===== src/rtl/exmod_rgba_blend555_pkg.sv =====
// Shared types, mode codes and decode helpers for the RGB555 blend stage.
package exmod_rgba_blend555_pkg;

    localparam int unsigned PIX_W = 16;
    localparam int unsigned CH_W  = 5;
    localparam int unsigned W_W   = 4;

    localparam logic [1:0] MODE_BLEND   = 2'd0;
    localparam logic [1:0] MODE_ADD     = 2'd1;
    localparam logic [1:0] MODE_REPLACE = 2'd2;
    localparam logic [1:0] MODE_RSVD    = 2'd3;

    localparam logic [W_W-1:0] W_OPAQUE = 4'd8;

    typedef struct packed {
        logic [CH_W-1:0] r;
        logic [CH_W-1:0] g;
        logic [CH_W-1:0] b;
    } rgb5_t;

    // Expand either pixel encoding to three 5-bit channels (nibbles replicate their MSB).
    function automatic rgb5_t expand_pix(input logic [PIX_W-1:0] pix);
        rgb5_t c;
        if (pix[15]) begin
            c.r = {pix[14:11], pix[14]};
            c.g = {pix[9:6],   pix[9]};
            c.b = {pix[4:1],   pix[4]};
        end else begin
            c.r = pix[14:10];
            c.g = pix[9:5];
            c.b = pix[4:0];
        end
        return c;
    endfunction

    // Map 3-bit alpha to a 0..8 weight so that full alpha is an exact 8/8.
    function automatic logic [W_W-1:0] alpha_weight(input logic [2:0] a3);
        return W_W'(a3) + W_W'(a3 >> 2);
    endfunction

endpackage


===== src/rtl/exmod_rgba_lerp5.sv =====
// Single-channel combine: weighted blend, saturating add, or replace.
module exmod_rgba_lerp5
    import exmod_rgba_blend555_pkg::*;
(
    input  logic [CH_W-1:0] s,
    input  logic [CH_W-1:0] d,
    input  logic [W_W-1:0]  w,
    input  logic [1:0]      mode,
    output logic [CH_W-1:0] r
);

    logic [7:0] sw;
    logic [7:0] blend_sum;
    logic [5:0] add_sum;

    // Blend sum peaks at 31*8+4=252, so 8 bits never overflow.
    always_comb begin
        sw        = 8'(s) * 8'(w);
        blend_sum = sw + 8'(d) * 8'(W_OPAQUE - w) + 8'd4;
        add_sum   = 6'(d) + 6'(sw >> 3);
        r         = s;
        case (mode)
            MODE_BLEND:   r = CH_W'(blend_sum >> 3);
            MODE_ADD:     r = add_sum[5] ? 5'd31 : add_sum[4:0];
            MODE_REPLACE: r = s;
            MODE_RSVD:    r = s;
            default:      r = s;
        endcase
    end

endmodule


===== src/rtl/exmod_rgba_blend555.sv =====
// Two-stage framebuffer blend pipeline with valid/ready flow control and write/skip counters.
module exmod_rgba_blend555
    import exmod_rgba_blend555_pkg::*;
#(
    parameter int unsigned TAG_W = 32,
    parameter int unsigned CNT_W = 32
) (
    input  logic             clock,
    input  logic             reset,
    input  logic             in_valid,
    output logic             in_ready,
    input  logic [PIX_W-1:0] in_src,
    input  logic [PIX_W-1:0] in_dst,
    input  logic [1:0]       in_mode,
    input  logic [TAG_W-1:0] in_tag,
    output logic             out_valid,
    input  logic             out_ready,
    output logic [PIX_W-1:0] out_pix,
    output logic             out_we,
    output logic [TAG_W-1:0] out_tag,
    input  logic             cnt_clear,
    output logic [CNT_W-1:0] cnt_wr,
    output logic [CNT_W-1:0] cnt_skip
);

    logic             s1_v;
    rgb5_t            s1_src;
    rgb5_t            s1_dst;
    logic [W_W-1:0]   s1_w;
    logic [1:0]       s1_mode;
    logic [TAG_W-1:0] s1_tag;

    rgb5_t            src_rgb;
    rgb5_t            dst_rgb;
    logic [W_W-1:0]   src_w;
    logic [CH_W-1:0]  res_r;
    logic [CH_W-1:0]  res_g;
    logic [CH_W-1:0]  res_b;
    logic             we_c;
    logic             s2_free;
    logic             adv2;
    logic             load1;
    logic             out_fire;

    // Flow control: stage 2 frees when empty or draining; stage 1 follows it.
    always_comb begin
        s2_free  = !out_valid || out_ready;
        adv2     = s1_v && s2_free;
        in_ready = !s1_v || s2_free;
        load1    = in_valid && in_ready;
        out_fire = out_valid && out_ready;
    end

    // Stage-1 decode of both pixels and the source weight.
    always_comb begin
        src_rgb = expand_pix(in_src);
        dst_rgb = expand_pix(in_dst);
        src_w   = in_src[15] ? alpha_weight({in_src[10], in_src[5], in_src[0]}) : W_OPAQUE;
    end

    // Stage-1 register: capture decoded input, drop valid when it moves on.
    always_ff @(posedge clock) begin
        if (!reset) begin
            s1_v    <= 1'b0;
            s1_src  <= '0;
            s1_dst  <= '0;
            s1_w    <= '0;
            s1_mode <= '0;
            s1_tag  <= '0;
        end else if (load1) begin
            s1_v    <= 1'b1;
            s1_src  <= src_rgb;
            s1_dst  <= dst_rgb;
            s1_w    <= src_w;
            s1_mode <= in_mode;
            s1_tag  <= in_tag;
        end else if (adv2) begin
            s1_v    <= 1'b0;
        end
    end

    exmod_rgba_lerp5 u_lerp_r (.s(s1_src.r), .d(s1_dst.r), .w(s1_w), .mode(s1_mode), .r(res_r));
    exmod_rgba_lerp5 u_lerp_g (.s(s1_src.g), .d(s1_dst.g), .w(s1_w), .mode(s1_mode), .r(res_g));
    exmod_rgba_lerp5 u_lerp_b (.s(s1_src.b), .d(s1_dst.b), .w(s1_w), .mode(s1_mode), .r(res_b));

    // Zero weight in blend/add leaves the destination untouched, so the write is skipped.
    always_comb begin
        we_c = !(((s1_mode == MODE_BLEND) || (s1_mode == MODE_ADD)) && (s1_w == '0));
    end

    // Stage-2 output register: holds while the consumer stalls.
    always_ff @(posedge clock) begin
        if (!reset) begin
            out_valid <= 1'b0;
            out_pix   <= '0;
            out_we    <= 1'b0;
            out_tag   <= '0;
        end else if (s2_free) begin
            out_valid <= s1_v;
            if (s1_v) begin
                out_pix <= {1'b0, res_r, res_g, res_b};
                out_we  <= we_c;
                out_tag <= s1_tag;
            end
        end
    end

    // Delivered-result counters; clear takes priority over counting.
    always_ff @(posedge clock) begin
        if (!reset) begin
            cnt_wr   <= '0;
            cnt_skip <= '0;
        end else if (cnt_clear) begin
            cnt_wr   <= '0;
            cnt_skip <= '0;
        end else if (out_fire) begin
            if (out_we) begin
                cnt_wr   <= cnt_wr + CNT_W'(1);
            end else begin
                cnt_skip <= cnt_skip + CNT_W'(1);
            end
        end
    end

endmodule


===== config.mk =====
export PLATFORM = ihp-sg13g2
export DESIGN_NAME = exmod_rgba_blend555
export DESIGN_NICKNAME = d
export VERILOG_FILES = /design/src/rtl/exmod_rgba_blend555_pkg.sv /design/src/rtl/exmod_rgba_lerp5.sv /design/src/rtl/exmod_rgba_blend555.sv
export SDC_FILE = /design/constraint.sdc
export NUM_CORES = 1
export LEC_CHECK = 0
export ABC_AREA = 0
export BUFFER_PORTS_ARGS = -buffer_cell sg13g2_buf_4
export CORE_MARGIN = 24
export CORE_UTILIZATION = 65
export CTS_CLUSTER_DIAMETER = 50
export DETAILED_ROUTE_END_ITERATION = 12
export GPL_TIMING_DRIVEN = 0
export PLACE_DENSITY = 0.93
export SETUP_SLACK_MARGIN = 0.15
export SYNTH_ARGS = -nofsm -noshare
export SYNTH_HDL_FRONTEND = slang
export SYNTH_SLANG_ARGS = --single-unit
export TNS_END_PERCENT = 50

===== constraint.sdc =====
create_clock -name clock -period 6.3 [get_ports clock]
set_clock_uncertainty 0.15 [all_clocks]
set_input_delay 0.315 -clock clock [delete_from_list [all_inputs] [get_ports clock]]
set_output_delay 0.315 -clock clock [all_outputs]
set_load 0.01 [all_outputs]

===== ihp-sg13g2_excerpts/config.mk =====
# Some lines of ihp-sg13g2/config.mk
# The design's config.mk overrides what is set with ?=.
export DONT_USE_CELLS += \
sg13g2_lgcp_1 \
sg13g2_sighold \
sg13g2_slgcp_1 \
sg13g2_dfrbp_2
export IO_PLACER_V ?= Metal2
export IO_PLACER_H ?= Metal3
export CORE_MARGIN ?= 17.5
export PLACE_DENSITY ?= 0.65
export MIN_ROUTING_LAYER    ?= Metal2
export MAX_ROUTING_LAYER    ?= Metal5

===== ihp-sg13g2_excerpts/tech.lef =====
# Some lines of ihp-sg13g2/lef/sg13g2_tech.lef
LAYER Metal1
  TYPE ROUTING ;
  DIRECTION HORIZONTAL ;
  PITCH 0.42 ;
  WIDTH 0.16 ;
END Metal1
LAYER Metal2
  TYPE ROUTING ;
  DIRECTION VERTICAL ;
  PITCH 0.48 ;
  WIDTH 0.20 ;
END Metal2
LAYER Metal3
  TYPE ROUTING ;
  DIRECTION HORIZONTAL ;
  PITCH 0.42 ;
  WIDTH 0.20 ;
END Metal3
LAYER Metal4
  TYPE ROUTING ;
  DIRECTION VERTICAL ;
  PITCH 0.48 ;
  WIDTH 0.20 ;
END Metal4
LAYER Metal5
  TYPE ROUTING ;
  DIRECTION HORIZONTAL ;
  PITCH 0.42 ;
  WIDTH 0.20 ;
END Metal5
# Some lines of ihp-sg13g2/lef/sg13g2_stdcell.lef
SITE CoreSite
  CLASS CORE ;
  SIZE 0.48 BY 3.78 ;
END CoreSite

===== ihp-sg13g2_excerpts/setRC.tcl =====
# Some lines of ihp-sg13g2/setRC.tcl
# Resistance in kohm and capacitance in pF, per um of wire. Final timing uses extracted values instead.
set_layer_rc -layer Metal2 -resistance 2.53519E-03 -capacitance 1.69121E-04
set_layer_rc -layer Metal3 -resistance 1.54329E-03 -capacitance 1.82832E-04
set_layer_rc -layer Metal4 -resistance 6.31424E-04 -capacitance 1.66454E-04
set_layer_rc -layer Metal5 -resistance 6.84051E-04 -capacitance 8.57431E-05
set_wire_rc -signal -resistance 2.07259E-03 -capacitance 1.73072E-04
set_wire_rc -clock -resistance 2.48603E-03 -capacitance 1.44812E-04

===== ihp-sg13g2_excerpts/cells.lib =====
/* Parts of the Liberty data used for synthesis and timing (excerpt, values as in the source).
   Cells: for some kinds of gate, the type with the most total area after synthesis of run 1. Some
   cells of the worst setup path after layout of run 1 are included. Some of that path's arcs have
   their delay table, in full. The other tables are samples, cut to their first index points. Other
   cells, attributes and tables are omitted. */
/* ihp-sg13g2/lib/sg13g2_stdcell_typ_1p20V_25C.lib */
library (sg13g2_stdcell_typ_1p20V_25C) {
  delay_model : table_lookup;
  capacitive_load_unit (1,pf);
  leakage_power_unit : "1pW";
  time_unit : "1ns";
  voltage_unit : "1V";
  nom_temperature : 25;
  nom_voltage : 1.2;
  operating_conditions (sg13g2_stdcell_typ_1p20V_25C) {
    process : 1;
    temperature : 25;
    voltage : 1.2;
  }
  lu_table_template (TIMING_DELAY_7x7ds1) {
    variable_1 : input_net_transition;
    variable_2 : total_output_net_capacitance;
  }
  power_lut_template (passive_POWER_7x1ds1) {
    variable_1 : input_transition_time;
  }
  cell (sg13g2_buf_8) {
    area : 23.5872;
    pin (X) {
      direction : "output";
      function : "A";
      max_capacitance : 2.4;
      timing () {
        related_pin : "A";
        timing_sense : positive_unate;
        timing_type : combinational;
        cell_rise (TIMING_DELAY_7x7ds1) {
          index_1 ("0.0186, 0.0966, 0.174, 0.3294, 0.6408, 1.263, 2.5074");
          index_2 ("0.001, 0.1872, 0.312, 0.5184, 0.864, 1.44, 2.4");
          values ( \
            "0.0558704, 0.128711, 0.172578, 0.244419, 0.365035, 0.565099, 0.898737", \
            "0.0936785, 0.167695, 0.211413, 0.283443, 0.403843, 0.604508, 0.938082", \
            "0.118276, 0.194256, 0.23788, 0.309986, 0.430223, 0.630608, 0.964049", \
            "0.153844, 0.234287, 0.277558, 0.348997, 0.468887, 0.668695, 1.00243", \
            "0.202884, 0.292883, 0.335451, 0.406911, 0.526009, 0.725633, 1.05896", \
            "0.269509, 0.377137, 0.419155, 0.489546, 0.608051, 0.806617, 1.13888", \
            "0.359444, 0.487487, 0.536873, 0.606497, 0.725066, 0.923544, 1.25452" \
          );
        }
      }
    }
    pin (A) {
      direction : "input";
      capacitance : 0.00856578;
    }
  }
  cell (sg13g2_dfrbpq_1) {
    area : 48.9888;
    cell_leakage_power : 510.516;
    pin (Q) {
      direction : "output";
      function : "IQ";
      max_capacitance : 0.3;
    }
    pin (CLK) {
      direction : "input";
      capacitance : 0.00276968;
      internal_power () {
        rise_power (passive_POWER_7x1ds1) {
          index_1 ("0.0186, 0.0966, 0.174");
          values ( \
            "0.0110468, 0.0106605, 0.0106869" \
          );
        }
      }
    }
    pin (D) {
      direction : "input";
      capacitance : 0.00141962;
    }
    pin (RESET_B) {
      direction : "input";
      capacitance : 0.00508666;
    }
    ff (IQ,IQN) {
      clear : "RESET_B'";
      clocked_on : "CLK";
      next_state : "D";
    }
  }
  cell (sg13g2_nand2_1) {
    area : 7.2576;
    cell_leakage_power : 81.2456;
    pin (Y) {
      direction : "output";
      function : "!(A*B)";
      max_capacitance : 0.3;
    }
    pin (A) {
      direction : "input";
      capacitance : 0.00288593;
    }
    pin (B) {
      direction : "input";
      capacitance : 0.00297812;
    }
  }
  cell (sg13g2_or3_1) {
    area : 12.7008;
    pin (X) {
      direction : "output";
      function : "(A+B+C)";
      max_capacitance : 0.3;
      timing () {
        related_pin : "C";
        timing_sense : positive_unate;
        timing_type : combinational;
        cell_rise (TIMING_DELAY_7x7ds1) {
          index_1 ("0.0186, 0.0966, 0.174, 0.3294, 0.6408, 1.263, 2.5074");
          index_2 ("0.001, 0.0234, 0.039, 0.0648, 0.108, 0.18, 0.3");
          values ( \
            "0.0563994, 0.122522, 0.165827, 0.23746, 0.356866, 0.555543, 0.886858", \
            "0.0926472, 0.159668, 0.203109, 0.274635, 0.393988, 0.593737, 0.924488", \
            "0.11542, 0.183625, 0.2273, 0.298759, 0.418055, 0.617061, 0.948263", \
            "0.147481, 0.219189, 0.262248, 0.333426, 0.452762, 0.651883, 0.982768", \
            "0.191863, 0.271665, 0.314704, 0.385793, 0.504485, 0.702911, 1.03452", \
            "0.24877, 0.34367, 0.387653, 0.458886, 0.576995, 0.775897, 1.10679", \
            "0.318569, 0.438842, 0.487525, 0.560107, 0.680719, 0.877619, 1.20917" \
          );
        }
      }
    }
    pin (A) {
      direction : "input";
      capacitance : 0.00259423;
    }
    pin (B) {
      direction : "input";
      capacitance : 0.00252763;
    }
    pin (C) {
      direction : "input";
      capacitance : 0.00240308;
    }
  }
  cell (sg13g2_xnor2_1) {
    area : 14.5152;
    cell_leakage_power : 194.767;
    pin (Y) {
      direction : "output";
      function : "!(A^B)";
      max_capacitance : 0.3;
    }
    pin (A) {
      direction : "input";
      capacitance : 0.00562179;
    }
    pin (B) {
      direction : "input";
      capacitance : 0.00508831;
    }
  }
}

==> Cells and area after synthesis of run 1, for the excerpt's cell types <==
{ "synth_cell_usage": {"columns": ["cell_type", "n", "area_um2"], "rows": [
  ["dfrbpq_1", 182, 8916.0],
  ["xnor2_1", 133, 1930.5],
  ["nand2_1", 233, 1691.0],
  ["buf_8", 17, 401.0],
  ["or3_1", 16, 203.2],
  ["types not in the excerpt (34)", 1522, 15489.8],
  ["total", 2103, 28631.5]
]} }

==> Slew, load and delay along the final worst setup path of run 1 <==
With extracted wires. A load is pins plus wire; the timer also models wire resistance, so a delay can differ from the table's value at that load.
{ "layout_path_start": {"path_kind": "reg2reg", "launch_clock_arrival_ns": 0.3710} }
{ "layout_arcs": {"columns": ["cell_type", "pins", "edges", "wire_delay_in_ns", "in_slew_ns", "fanout", "load_pF", "cell_delay_ns", "out_arrival_ns"], "rows": [
  ["dfrbpq_1", "CLK -> Q", "rise -> rise", 0.0000, 0.0316, 1, 0.0095, 0.1874, 0.5584],
  ["buf_8", "A -> X", "rise -> rise", 0.0001, 0.0483, 5, 0.0487, 0.0887, 0.6472],
  ["buf_16", "A -> X", "rise -> rise", 0.0007, 0.0372, 3, 0.0329, 0.0711, 0.7190],
  ["buf_1", "A -> X", "rise -> rise", 0.0007, 0.0227, 8, 0.0667, 0.2372, 0.9568],
  ["buf_16", "A -> X", "rise -> rise", 0.0012, 0.2752, 3, 0.0280, 0.1469, 1.1049],
  ["buf_1", "A -> X", "rise -> rise", 0.0000, 0.0331, 8, 0.0709, 0.2530, 1.3579],
  ["buf_16", "A -> X", "rise -> rise", 0.0011, 0.2922, 3, 0.0278, 0.1507, 1.5098],
  ["buf_1", "A -> X", "rise -> rise", 0.0002, 0.0338, 8, 0.0657, 0.2393, 1.7493],
  ["buf_2", "A -> X", "rise -> rise", 0.0011, 0.2712, 3, 0.0214, 0.1730, 1.9235],
  ["buf_1", "A -> X", "rise -> rise", 0.0001, 0.0608, 8, 0.0495, 0.2060, 2.1296],
  ["buf_4", "A -> X", "rise -> rise", 0.0008, 0.2060, 3, 0.0322, 0.1779, 2.3083],
  ["buf_1", "A -> X", "rise -> rise", 0.0004, 0.0542, 8, 0.0579, 0.2261, 2.5349],
  ["[2 not listed]", null, null, null, null, null, null, null, null],
  ["buf_2", "A -> X", "rise -> rise", 0.0004, 0.2402, 3, 0.0253, 0.1719, 3.1687],
  ["buf_1", "A -> X", "rise -> rise", 0.0004, 0.0670, 8, 0.0627, 0.2450, 3.4141],
  ["nand2_1", "B -> Y", "rise -> fall", 0.0010, 0.2592, 3, 0.0274, 0.2428, 3.6580],
  ["nor2_1", "B -> Y", "fall -> rise", 0.0006, 0.1974, 1, 0.0054, 0.1072, 3.7658],
  ["a22oi_1", "B1 -> Y", "rise -> fall", 0.0001, 0.0894, 1, 0.0059, 0.0853, 3.8512],
  ["xnor2_1", "B -> Y", "fall -> rise", 0.0000, 0.1048, 4, 0.0285, 0.2487, 4.0999],
  ["xor2_1", "A -> X", "rise -> rise", 0.0008, 0.2575, 3, 0.0166, 0.2450, 4.3457],
  ["a21oi_1", "B1 -> Y", "rise -> fall", 0.0002, 0.1793, 1, 0.0057, 0.0774, 4.4233],
  ["a221oi_1", "B2 -> Y", "fall -> rise", 0.0001, 0.0955, 3, 0.0213, 0.3184, 4.7418],
  ["xor2_1", "A -> X", "rise -> rise", 0.0002, 0.3212, 1, 0.0112, 0.2281, 4.9701],
  ["and4_1", "D -> X", "rise -> rise", 0.0002, 0.1431, 1, 0.0116, 0.2197, 5.1901],
  ["or3_1", "C -> X", "rise -> rise", 0.0002, 0.0717, 1, 0.0054, 0.0942, 5.2845]
]} }
{ "layout_capture": {"t_arrival_ns": 5.2846, "required_ns": 6.4003, "path_slack_ns": 1.1157} }

==> results of run 1 <==
## placed cells by master, fill, tap and decap left out, types with 4 or more instances in the layout
cell type,instances
nor2_1,168
buf_1,278
a22oi_1,42
nand2_2,11
mux2_1,87
or4_1,6
nor2b_1,16
and2_1,106
xnor2_1,133
nor3_2,4
or2_1,20
tiehi,182
nand2_1,233
buf_2,42
buf_4,208
nor3_1,46
nor4_2,6
nor4_1,24
nand3b_1,18
inv_1,62
nand2b_1,44
a21oi_2,10
nand3_1,65
dfrbpq_1,182
a21oi_1,158
or3_1,16
buf_8,50
and3_1,21
buf_16,19
nand4_1,39
o21ai_1,164
a221oi_1,44
nor2_2,4
a21o_1,43
xor2_1,70
and4_1,17
## cell type report
cell class              instances  area [µm²]  share of cell area
tie cells                     183        1330              0.0380
repair buffers                299        3480              0.0994
plain buffers                 249        2480              0.0709
clock inverters                10        54.4             0.00156
inverters                      54         298             0.00851
clock buffers                  49        1500              0.0430
flip-flops and latches        182        8920               0.255
multi-input cells            1616       16900               0.484
## cell families after synthesis
logic type	after synthesis	synth area share
AND/OR/NAND/NOR	865	0.269
AO/OA/AOI/OAI	461	0.164
buffers and inverters	303	0.0970
XOR/XNOR	203	0.103
flip-flops	182	0.311
multiplexers	87	0.0551
other	2	0.000507
## routing by layer
metal,vias up,routed length (µm)
Metal5,-,1400
Metal1,8173,-
Metal4,149,14100
Metal2,8470,38800
Metal3,1973,35100
## stage by stage
| stage | util | hold slack, ns | std cells |
|---|---|---|---|
| 6_report | 0.817 | 0.0351 | 2642 |
| 3_5_place_dp | 0.781 | 0.141 | 2583 |
| 4_1_cts | 0.817 | 0.00786 | 2642 |
| 3_3_place_gp | 0.760 | 0.127 | 2464 |
| 2_1_floorplan | - | 0.123 | 2284 |
| 5_1_grt | 0.817 | 0.0139 | 2642 |
## sequential cells by signal, summed over array words and instances, names as in the netlist, 2 cells and up
| signal | count |
|---|---|
| cnt_skip | 32 |
| cnt_wr | 32 |
| out_tag | 32 |
| s1_tag | 32 |
| out_pix | 15 |
| s1_dst | 15 |
| s1_src | 15 |
| s1_w | 4 |
| s1_mode | 2 |
## critical path, stage by stage (launching register included)
cell and delay, ns:
dfrbpq_1 0.19, buf_8 0.09, buf_16 0.07, buf_1 0.24
buf_16 0.15, buf_1 0.25, buf_16 0.15, buf_1 0.24
buf_2 0.17, buf_1 0.21, buf_4 0.18, buf_1 0.23
buf_2 0.21, buf_1 0.25, buf_2 0.17, buf_1 0.25
nand2_1 0.24, nor2_1 0.11, a22oi_1 0.09, xnor2_1 0.25
xor2_1 0.25, a21oi_1 0.08, a221oi_1 0.32, xor2_1 0.23
and4_1 0.22, or3_1 0.09
## cell usage after synthesis (18+ instances only)
master / number / area (µm²)
a21o_1: 43 / 546
a21oi_1: 158 / 1430
a221oi_1: 44 / 639
a22oi_1: 42 / 456
and2_1: 106 / 962
and3_1: 21 / 267
buf_1: 159 / 1150
buf_2: 42 / 381
buf_4: 28 / 406
dfrbpq_1: 182 / 8920
inv_1: 52 / 283
mux2_1: 87 / 1580
nand2_1: 233 / 1690
nand2b_1: 44 / 399
nand3_1: 65 / 590
nand3b_1: 18 / 229
nand4_1: 39 / 425
nor2_1: 168 / 1220
nor3_1: 46 / 417
nor4_1: 24 / 261
o21ai_1: 164 / 1490
or2_1: 20 / 181
xnor2_1: 133 / 1930
xor2_1: 70 / 1020
## report_power, final
part	internal, mW	switching (mW)	total, mW
registers	1.61	0.0159	1.63
clock network	0.760	0.429	1.19
logic	0.211	0.329	0.541
## worst paths after layout
kind / to / slack (ns) / from
worst min-delay path: s1_v / 0.04 / in_valid
worst min register to register: out_tag[16] / 0.15 / s1_tag[16]
worst max register to register: out_pix[14] / 1.12 / s1_w[1]
worst max-delay path: out_pix[14] / 1.12 / s1_w[1]
==> results.ini, run 1 <==
[critical_path]
start_kind = register
rr_worst_depth = 25
cp.arrival_ns = 5.28
worstPathRequired_ns = 6.40
crit_path_end_kind = register
critPathMaxFanout = 8
worst-setup-path-type = reg -> reg

[clock_tree]
postCtsSetupBuffers = 0
cts_tree = done
clk_pin_slew_ns = 0.03
clk_latency_ns = 0.38
cts_num_sinks = 182
htreeDepth = 5
clock_path_buffers = 3
cts_resized = 0
ctsHoldBuffers = 0
cts_buffers = 49
clockRootBuffer = buf_8

[routing]
vias = 18800
finalWirelength_mm = 89.3
ant_nets = 0
avgRoutedWirePerCell_um = 33.8
drc = 0
via_per_inst = 7.10
drt_iter0_markers = 2568
dr.pass1.iters = 5

[floorplanning]
die_w_um = 258
pin_count = 186
initial_core_util = 0.669
nWellTaps = 0
rows = 54
die_area_um2 = 66500
dieHeight_um = 258
design.core.area_um2 = 42800

[finish]
diodes = 0
nNetsFinal = 2705
fill_cells = 1601
design_area_um2 = 35000
layout-drive-gt1-share = 0.135
syn_to_final_growth_pct = 22.2

[global_routing]
grt_busiest_layer = Metal2
grt_usage = 0.174
metal3_usage = 0.248
grt.metal4_usage = 0.0400
grt_max_degree = 17
grt.metal2_usage = 0.428
grt_pass1_vias = 17300
antenna_found_initial = 0
grt_pass1_wl_mm = 132
overflow = 0

[sta]
drv_fanout = 1
drv_slew = 0
fin_tns_setup_ns = 0
setup_viol = 0
setup_ws_ns = 1.12
fin_crit_sh = 0.823
max_freq_mhz = 193
hold_viol = 0
rsz0062_at_grt = false
maxSlewHeadroom = 0.818
fin_crit_ns = 5.18
tightest_slew_ns = 0.456

[synth]
ys_seq_area_frac = 0.311
synth_ff_type = dfrbpq_1
synth_cells = 2103
syn_area_per_cell_um2 = 13.6
synth_seq_cells = 182
yosys_warnings = 1
syn_area_um2 = 28600
ys_types = 39

[power_and_ir_drop]
power.total_mw = 3.36
p_per_area_nw_per_um2 = 95.9
leakage_nw = 776
vdd_drop_max_mv = 1.83

[place]
portBuffers = 180
dpl_cell_area_um2 = 33400
finalWeightedCongestion = 0.585
dp_slack_ns = 1.55
dpl.hpwl_mm = 65.6

[hold_path]
worstHoldPathType = in -> reg
hold_depth = 3

[run_status]
failed_checks = fanout limit
status = finished, violations left

[run]
drv_cap = 0

(Power assumes the default switching activity.)
==> run 2, diff against run 1 <==
- ABC_AREA: 0 -> 1
- CORE_UTILIZATION: 65 -> 54
- PLACE_DENSITY: 0.93 -> 0.84
- clock period: 6.3 -> 4.6 ns (I/O delays scaled with it)
==> results.ini, run 2 <==
[sta]
fin_crit_ns = 3.73  ; was 5.18 ns
fin_tns_setup_ns = 0  ; unchanged
hold_viol = 0  ; unchanged
max_freq_mhz = 268  ; was 193 MHz
setup_viol = 0  ; unchanged
maxSlewHeadroom = 0.848  ; was 0.818
fin_crit_sh = 0.812  ; was 0.823
drv_fanout = 1  ; unchanged
drv_slew = 0  ; unchanged
tightest_slew_ns = 0.382  ; was 0.456 ns
rsz0062_at_grt = false  ; unchanged

[floorplanning]
die_w_um = 257  ; was 258 µm
dieHeight_um = 257  ; was 258 µm
die_area_um2 = 65800  ; was 66500 µm²
nWellTaps = 0  ; unchanged
initial_core_util = 0.553  ; was 0.669
rows = 54  ; unchanged
pin_count = 186  ; unchanged
design.core.area_um2 = 42500  ; was 42800 µm²

[clock_tree]
cts_num_sinks = 182  ; unchanged
postCtsSetupBuffers = 0  ; unchanged
cts_tree = done  ; unchanged
clock_path_buffers = 3  ; unchanged
clockRootBuffer = buf_8  ; unchanged
htreeDepth = 5  ; unchanged
clk_latency_ns = 0.38  ; about the same
cts_buffers = 49  ; unchanged
clk_pin_slew_ns = 0.03  ; about the same

[synth]
synth_cells = 1893  ; was 2103
ys_types = 34  ; was 39
yosys_warnings = 1  ; unchanged
netlist_top_cells_count = nand2_1 (345), inv_1 (255), a21oi_1 (185)  ; was nand2_1 (233), dfrbpq_1 (182), nor2_1 (168)
synth_top_area_frac = 0.379  ; was 0.311
syn_area_um2 = 23500  ; was 28600 µm²
synth.area.top_cells = dfrbpq_1 (38%), nand2_1 (11%), a21oi_1 (7.1%)  ; was dfrbpq_1 (31%), xnor2_1 (6.7%), nand2_1 (5.9%)
syn_area_per_cell_um2 = 12.4  ; was 13.6 µm²
ys_seq_area_frac = 0.379  ; was 0.311
synth_seq_cells = 182  ; unchanged
synth_ff_type = dfrbpq_1  ; unchanged
yosysTopAreaCell = dfrbpq_1  ; unchanged
yosysMostFrequentCell = nand2_1  ; unchanged

[global_routing]
grt_usage = 0.127  ; was 0.174
grt_pass1_wl_mm = 96.4  ; was 132 mm
grt_max_degree = 17  ; unchanged
overflow = 0  ; unchanged
grt_pass1_vias = 13700  ; was 17300
antenna_found_initial = 0  ; unchanged

[routing]
ant_nets = 0  ; unchanged
avgRoutedWirePerCell_um = 26.3  ; was 33.8 µm
drt_iter0_markers = 1046  ; was 2568
dr.pass1.iters = 5  ; unchanged
drc = 0  ; unchanged
finalWirelength_mm = 64.1  ; was 89.3 mm
vias = 14300  ; was 18800
via_per_inst = 5.86  ; was 7.10
wl_metal4_mm = 5.76  ; was 14.1 mm
dr.max_layer_used = Metal5  ; unchanged
wl_metal3_mm = 25.8  ; was 35.1 mm
metal2_length_mm = 32.1  ; was 38.8 mm

[critical_path]
rr_worst_depth = 27  ; was 25
crit_start = s1_w[0]  ; was s1_w[1]
worstPathRequired_ns = 4.70  ; was 6.40 ns
r2r-end = out_pix[14]  ; unchanged
r2r_slack_ns = 0.87  ; was 1.12 ns
setup.worst_path.end = out_pix[14]  ; unchanged
crit_path_end_kind = register  ; unchanged
cp.arrival_ns = 3.84  ; was 5.28 ns
start_kind = register  ; unchanged
critPathMaxFanout = 8  ; unchanged
worst-setup-path-type = reg -> reg  ; unchanged
worstReg2RegStart = s1_w[0]  ; was s1_w[1]

[run]
drv_cap = 0  ; unchanged

[power_and_ir_drop]
vdd_drop_max_mv = 1.86  ; was 1.83 mV
combPwrFrac = 0.150  ; was 0.161
p_per_area_nw_per_um2 = 148  ; was 95.9 nW/µm²
p_int_mw = 3.52  ; was 2.58 mW
pwr-share-clk = 0.351  ; was 0.354
leakage_nw = 967  ; was 776 nW
swShare = 0.218  ; was 0.231
p_seq_frac = 0.499  ; was 0.485
switchingPower_mw = 0.980  ; was 0.774 mW

[finish]
layout-drive-gt1-share = 0.130  ; was 0.135
layout_common_cells = nand2_1 (345), inv_1 (265), buf_4 (187)  ; was buf_1 (278), nand2_1 (233), buf_4 (208)
nNetsFinal = 2497  ; was 2705
syn_to_final_growth_pct = 29.6  ; was 22.2%
final_cells = 2434  ; was 2642
diodes = 0  ; unchanged
final_common_cell = nand2_1  ; was buf_1

[place]
finalWeightedCongestion = 0.549  ; was 0.585
dpl.hpwl_mm = 49.3  ; was 65.6 mm
placedCellCount = 2312  ; was 2583
portBuffers = 182  ; was 180

[run_status]
failed_checks = fanout limit  ; unchanged
status = finished, violations left  ; unchanged

[hold_path]
worstHoldPathType = in -> reg  ; unchanged

[run 2: critical path, stage by stage (launching register included)]
cell and delay, ns:
dfrbpq_1 0.17, buf_1 0.09, buf_2 0.10, buf_1 0.23, buf_2 0.17, buf_1 0.20
nand2_1 0.09, nand2_1 0.12, buf_2 0.12, buf_1 0.19, inv_1 0.23, nand3_1 0.12
nor2b_1 0.16, xor2_1 0.25, inv_1 0.07, nand3_1 0.08, nand2_1 0.09, nand2_1 0.05
nand3_1 0.11, a21oi_1 0.16, o21ai_1 0.14, nand2_1 0.07, nand2_1 0.10, nand2_1 0.07
nand2_1 0.05, nand2_1 0.04, nand3_1 0.10, a21oi_1 0.09
[run 2: cell type report]
class | count | area (µm²)
buffer | 99 | 795
sequential | 182 | 8920
inverter | 256 | 1400
timing repair buffer | 301 | 4080
tie | 183 | 1330
fill | 1998 | 12100
clock inverter | 10 | 54.4
multi-input combinational | 1354 | 12400
clock buffer | 49 | 1500
[run 2: kinds of logic after synthesis]
logic type / synth area share
and+or+nand+nor: 0.299
AOI/OAI and AO/OA: 0.146
buffers and inverters: 0.0934
DFF: 0.379
xor gates and xnor gates: 0.0791
muxes: 0.00232
other: 0.000618
[run 2: stage by stage]
stage	power [mW]	cell area, µm²	utilization	hold slack [ns]	setup slack (ns)
CTS	4.47	30400	0.716	0.0253	0.900
global route	4.64	30400	0.716	0.0249	0.529
global placement	2.84	27500	0.646	0.126	1.47
floorplan	2.66	24800	-	0.119	1.92
detailed placement	2.88	27900	0.655	0.130	0.926
finish	4.50	30400	0.716	0.0368	0.867
[run 2: layer usage]
layer | global-route usage | vias up
Metal1 | - | 7080
Metal2 | 0.320 | 6380
Metal3 | 0.184 | 767
Metal4 | 0.0174 | 28
Metal5 | 0.00232 | -
[run 2: worst min-delay path by stage]
stage,startpoint,endpoint,slack (ns),cells after the start
after global routing,in_dst[0],s1_dst[0],0.02,4
after global placement,s1_tag[11],out_tag[11],0.13,2
final,in_dst[0],s1_dst[0],0.04,4
after detailed placement,cnt_wr[31],cnt_wr[31],0.13,1
after floorplan,s1_tag[31],out_tag[31],0.12,2
after CTS,in_dst[0],s1_dst[0],0.03,4
[run 2: power groups by stage]
stage / logic (mW) / registers, mW / clock network, mW
2_1_floorplan: 0.395 / 2.26 / 0
3_5_place_dp: 0.617 / 2.26 / 0
3_3_place_gp: 0.576 / 2.26 / 0
4_1_cts: 0.657 / 2.25 / 1.57
5_1_grt: 0.742 / 2.25 / 1.65
6_report: 0.677 / 2.25 / 1.58
[run 2: what timing repair did]
| action | 4_1_cts | 5_1_grt |
|---|---|---|
| hold buffers | 63 | 0 |
| resized for setup | 0 | 0 |
| endpoints found under the setup margin | 0 | 0 |
| endpoints found under the hold margin | 65 | 0 |
==> run 3, diff against run 2 <==
- CORE_UTILIZATION: 54 -> 60
- PLACE_DENSITY: 0.84 -> 0.88
- clock period: 4.6 -> 3.7 ns (I/O delays scaled with it)
==> results.ini, run 3 (synthesis results as in run 2) <==
[finish]
nNetsFinal = 2521  ; was 2497
design_area_um2 = 30800  ; was 30400 µm²
post-route-util = 0.807  ; was 0.716
diodes = 0  ; unchanged
fill_cells = 1460  ; was 1998
final_common_cell = nand2_1  ; unchanged
layout_common_cells = nand2_1 (343), inv_1 (263), buf_4 (191)  ; was nand2_1 (345), inv_1 (265), buf_4 (187)
layout-drive-gt1-share = 0.138  ; was 0.130
syn_to_final_growth_pct = 30.9  ; was 29.6%

[power_and_ir_drop]
leakage_nw = 713  ; was 967 nW
p_per_area_nw_per_um2 = 184  ; was 148 nW/µm²
vdd_drop_max_mv = 6.64  ; was 1.86 mV

[hold_path]
hold_end = s1_dst[5]  ; was s1_dst[0]
hold_start = in_dst[5]  ; was in_dst[0]
worstHoldPathType = in -> reg  ; unchanged
hold_depth = 4  ; unchanged

[sta]
fin_crit_sh = 0.909  ; was 0.812
max_freq_mhz = 297  ; was 268 MHz
setup_ws_ns = 0.337  ; was 0.867 ns
hold_viol = 0  ; unchanged
rsz0062_at_grt = false  ; unchanged
tightest_slew_ns = 0.401  ; was 0.382 ns
drv_fanout = 1  ; unchanged
fin_crit_ns = 3.36  ; was 3.73 ns
maxSlewHeadroom = 0.840  ; was 0.848
drv_slew = 0  ; unchanged
holdWs_ns = 0.0529  ; was 0.0368 ns
setup_viol = 0  ; unchanged

[routing]
metal2_length_mm = 33.3  ; was 32.1 mm
wl_metal4_mm = 7.93  ; was 5.76 mm
wl_metal3_mm = 27.6  ; was 25.8 mm
vias = 15100  ; was 14300
ant_nets = 0  ; unchanged
finalWirelength_mm = 69.2  ; was 64.1 mm
avgRoutedWirePerCell_um = 28.1  ; was 26.3 µm
via_per_inst = 6.14  ; was 5.86
drt_iter0_markers = 1451  ; was 1046
dr.pass1.iters = 5  ; unchanged
drc = 0  ; unchanged

[critical_path]
cp_slowest_stage_delay_ns = 0.22  ; was 0.25 ns
start_kind = register  ; unchanged
critPathMaxFanout = 8  ; unchanged
slowest_stage = xor2_1  ; unchanged
rr_worst_depth = 27  ; unchanged
cp_common_cell = nand2_1  ; unchanged
worst-setup-path-type = reg -> reg  ; unchanged
worstPathRequired_ns = 3.79  ; was 4.70 ns
cp.arrival_ns = 3.45  ; was 3.84 ns
r2r-end = out_pix[14]  ; unchanged
worstReg2RegStart = s1_w[0]  ; unchanged
r2r_slack_ns = 0.34  ; was 0.87 ns
crit_path_end_kind = register  ; unchanged

[clock_tree]
clk_pin_slew_ns = 0.04  ; was 0.03 ns
cts_tree = done  ; unchanged
clockRootBuffer = buf_8  ; unchanged
cts_buffers = 49  ; unchanged
clock_path_buffers = 3  ; unchanged
htreeDepth = 5  ; unchanged
cts_num_sinks = 182  ; unchanged
clk_latency_ns = 0.39  ; was 0.38 ns

[place]
portBuffers = 182  ; unchanged
dp_slack_ns = -0.0687  ; was 0.926 ns
finalWeightedCongestion = 0.561  ; was 0.549
dpl_cell_area_um2 = 27900  ; unchanged
dpl.hpwl_mm = 49.1  ; was 49.3 mm

[global_routing]
overflow = 0  ; unchanged
antenna_found_initial = 0  ; unchanged
grt_max_degree = 17  ; unchanged
grt_pass1_vias = 14100  ; was 13700
grt_pass1_wl_mm = 103  ; was 96.4 mm
grt_usage = 0.146  ; was 0.127

[run]
drv_cap = 0  ; unchanged

[floorplanning]
pin_count = 186  ; unchanged
die_area_um2 = 60500  ; was 65800 µm²
design.core.area_um2 = 38100  ; was 42500 µm²
die_w_um = 246  ; was 257 µm
rows = 51  ; was 54
initial_core_util = 0.616  ; was 0.553
dieHeight_um = 246  ; was 257 µm
nWellTaps = 0  ; unchanged

[run_status]
failed_checks = fanout limit  ; unchanged
status = finished, violations left  ; unchanged

-- run 3: cell types whose count changed in the layout (fill, tap and decap cells not counted), moves of 3 or more --
cell | before | now
buf_4 | 187 | 191
a21oi_2 | 2 | 5
buf_1 | 136 | 143
buf_2 | 13 | 20
dlygate4sd3_1 | 63 | 69
a21oi_1 | 185 | 182
-- run 3: what timing repair did --
action,4_1_cts,5_1_grt
hold endpoints to repair,75,0
setup endpoints to repair,6,11
resized for setup,4,21
hold buffers,69,0
pin swaps,1,7
setup buffers,1,17
-- run 3: worst max-delay path: cells and delay by family, from the launching register on --
family	cells	cell delay (ns)
buf+inv	9	1.09
compound gates	3	0.34
xor+xnor	1	0.22
flops	1	0.17
simple gates	14	1.27
-- run 3: how the worst max path moves through the flow --
stage	from	slack (ns)	end
after floorplan	out_valid	1.02	cnt_skip[31]
after global placement	s1_w[0]	0.51	out_pix[14]
after detailed placement	s1_w[0]	-0.07	out_pix[14]
after CTS	s1_w[2]	0.22	out_pix[14]
after global routing	s1_w[0]	0.12	out_pix[14]
final	s1_w[0]	0.34	out_pix[14]
-- run 3: power by group --
part | total (mW) | internal, mW | switching (mW)
sequential | 2.79 | 2.77 | 0.0288
combinational | 0.874 | 0.335 | 0.539
clock | 2.00 | 1.29 | 0.705
-- run 3: cell type report --
cell class                      count  area, µm²  area share
Buffer                             99        795      0.0258
Timing Repair Buffer              325       4350       0.141
Clock inverter                     10       54.4     0.00177
Inverter                          256       1410      0.0457
Clock buffer                       49       1500      0.0489
Multi-Input combinational cell   1354      12400       0.404
Tie cell                          183       1330      0.0432
Sequential cell                   182       8920       0.290
-- run 3: metrics by stage --
stage | cells | setup TNS (ns) | power, mW
2_1_floorplan | 2074 | 0 | 3.31
3_3_place_gp | 2256 | 0 | 3.52
3_5_place_dp | 2312 | -0.0796 | 3.58
4_1_cts | 2441 | 0 | 5.59
5_1_grt | 2458 | 0 | 5.83
6_report | 2458 | 0 | 5.67
-- run 3: per-layer routing --
metal   part of all wire  track usage
Metal2              0.48        0.375
Metal3              0.40        0.210
Metal4              0.11       0.0188
Metal5            0.0047     0.000903
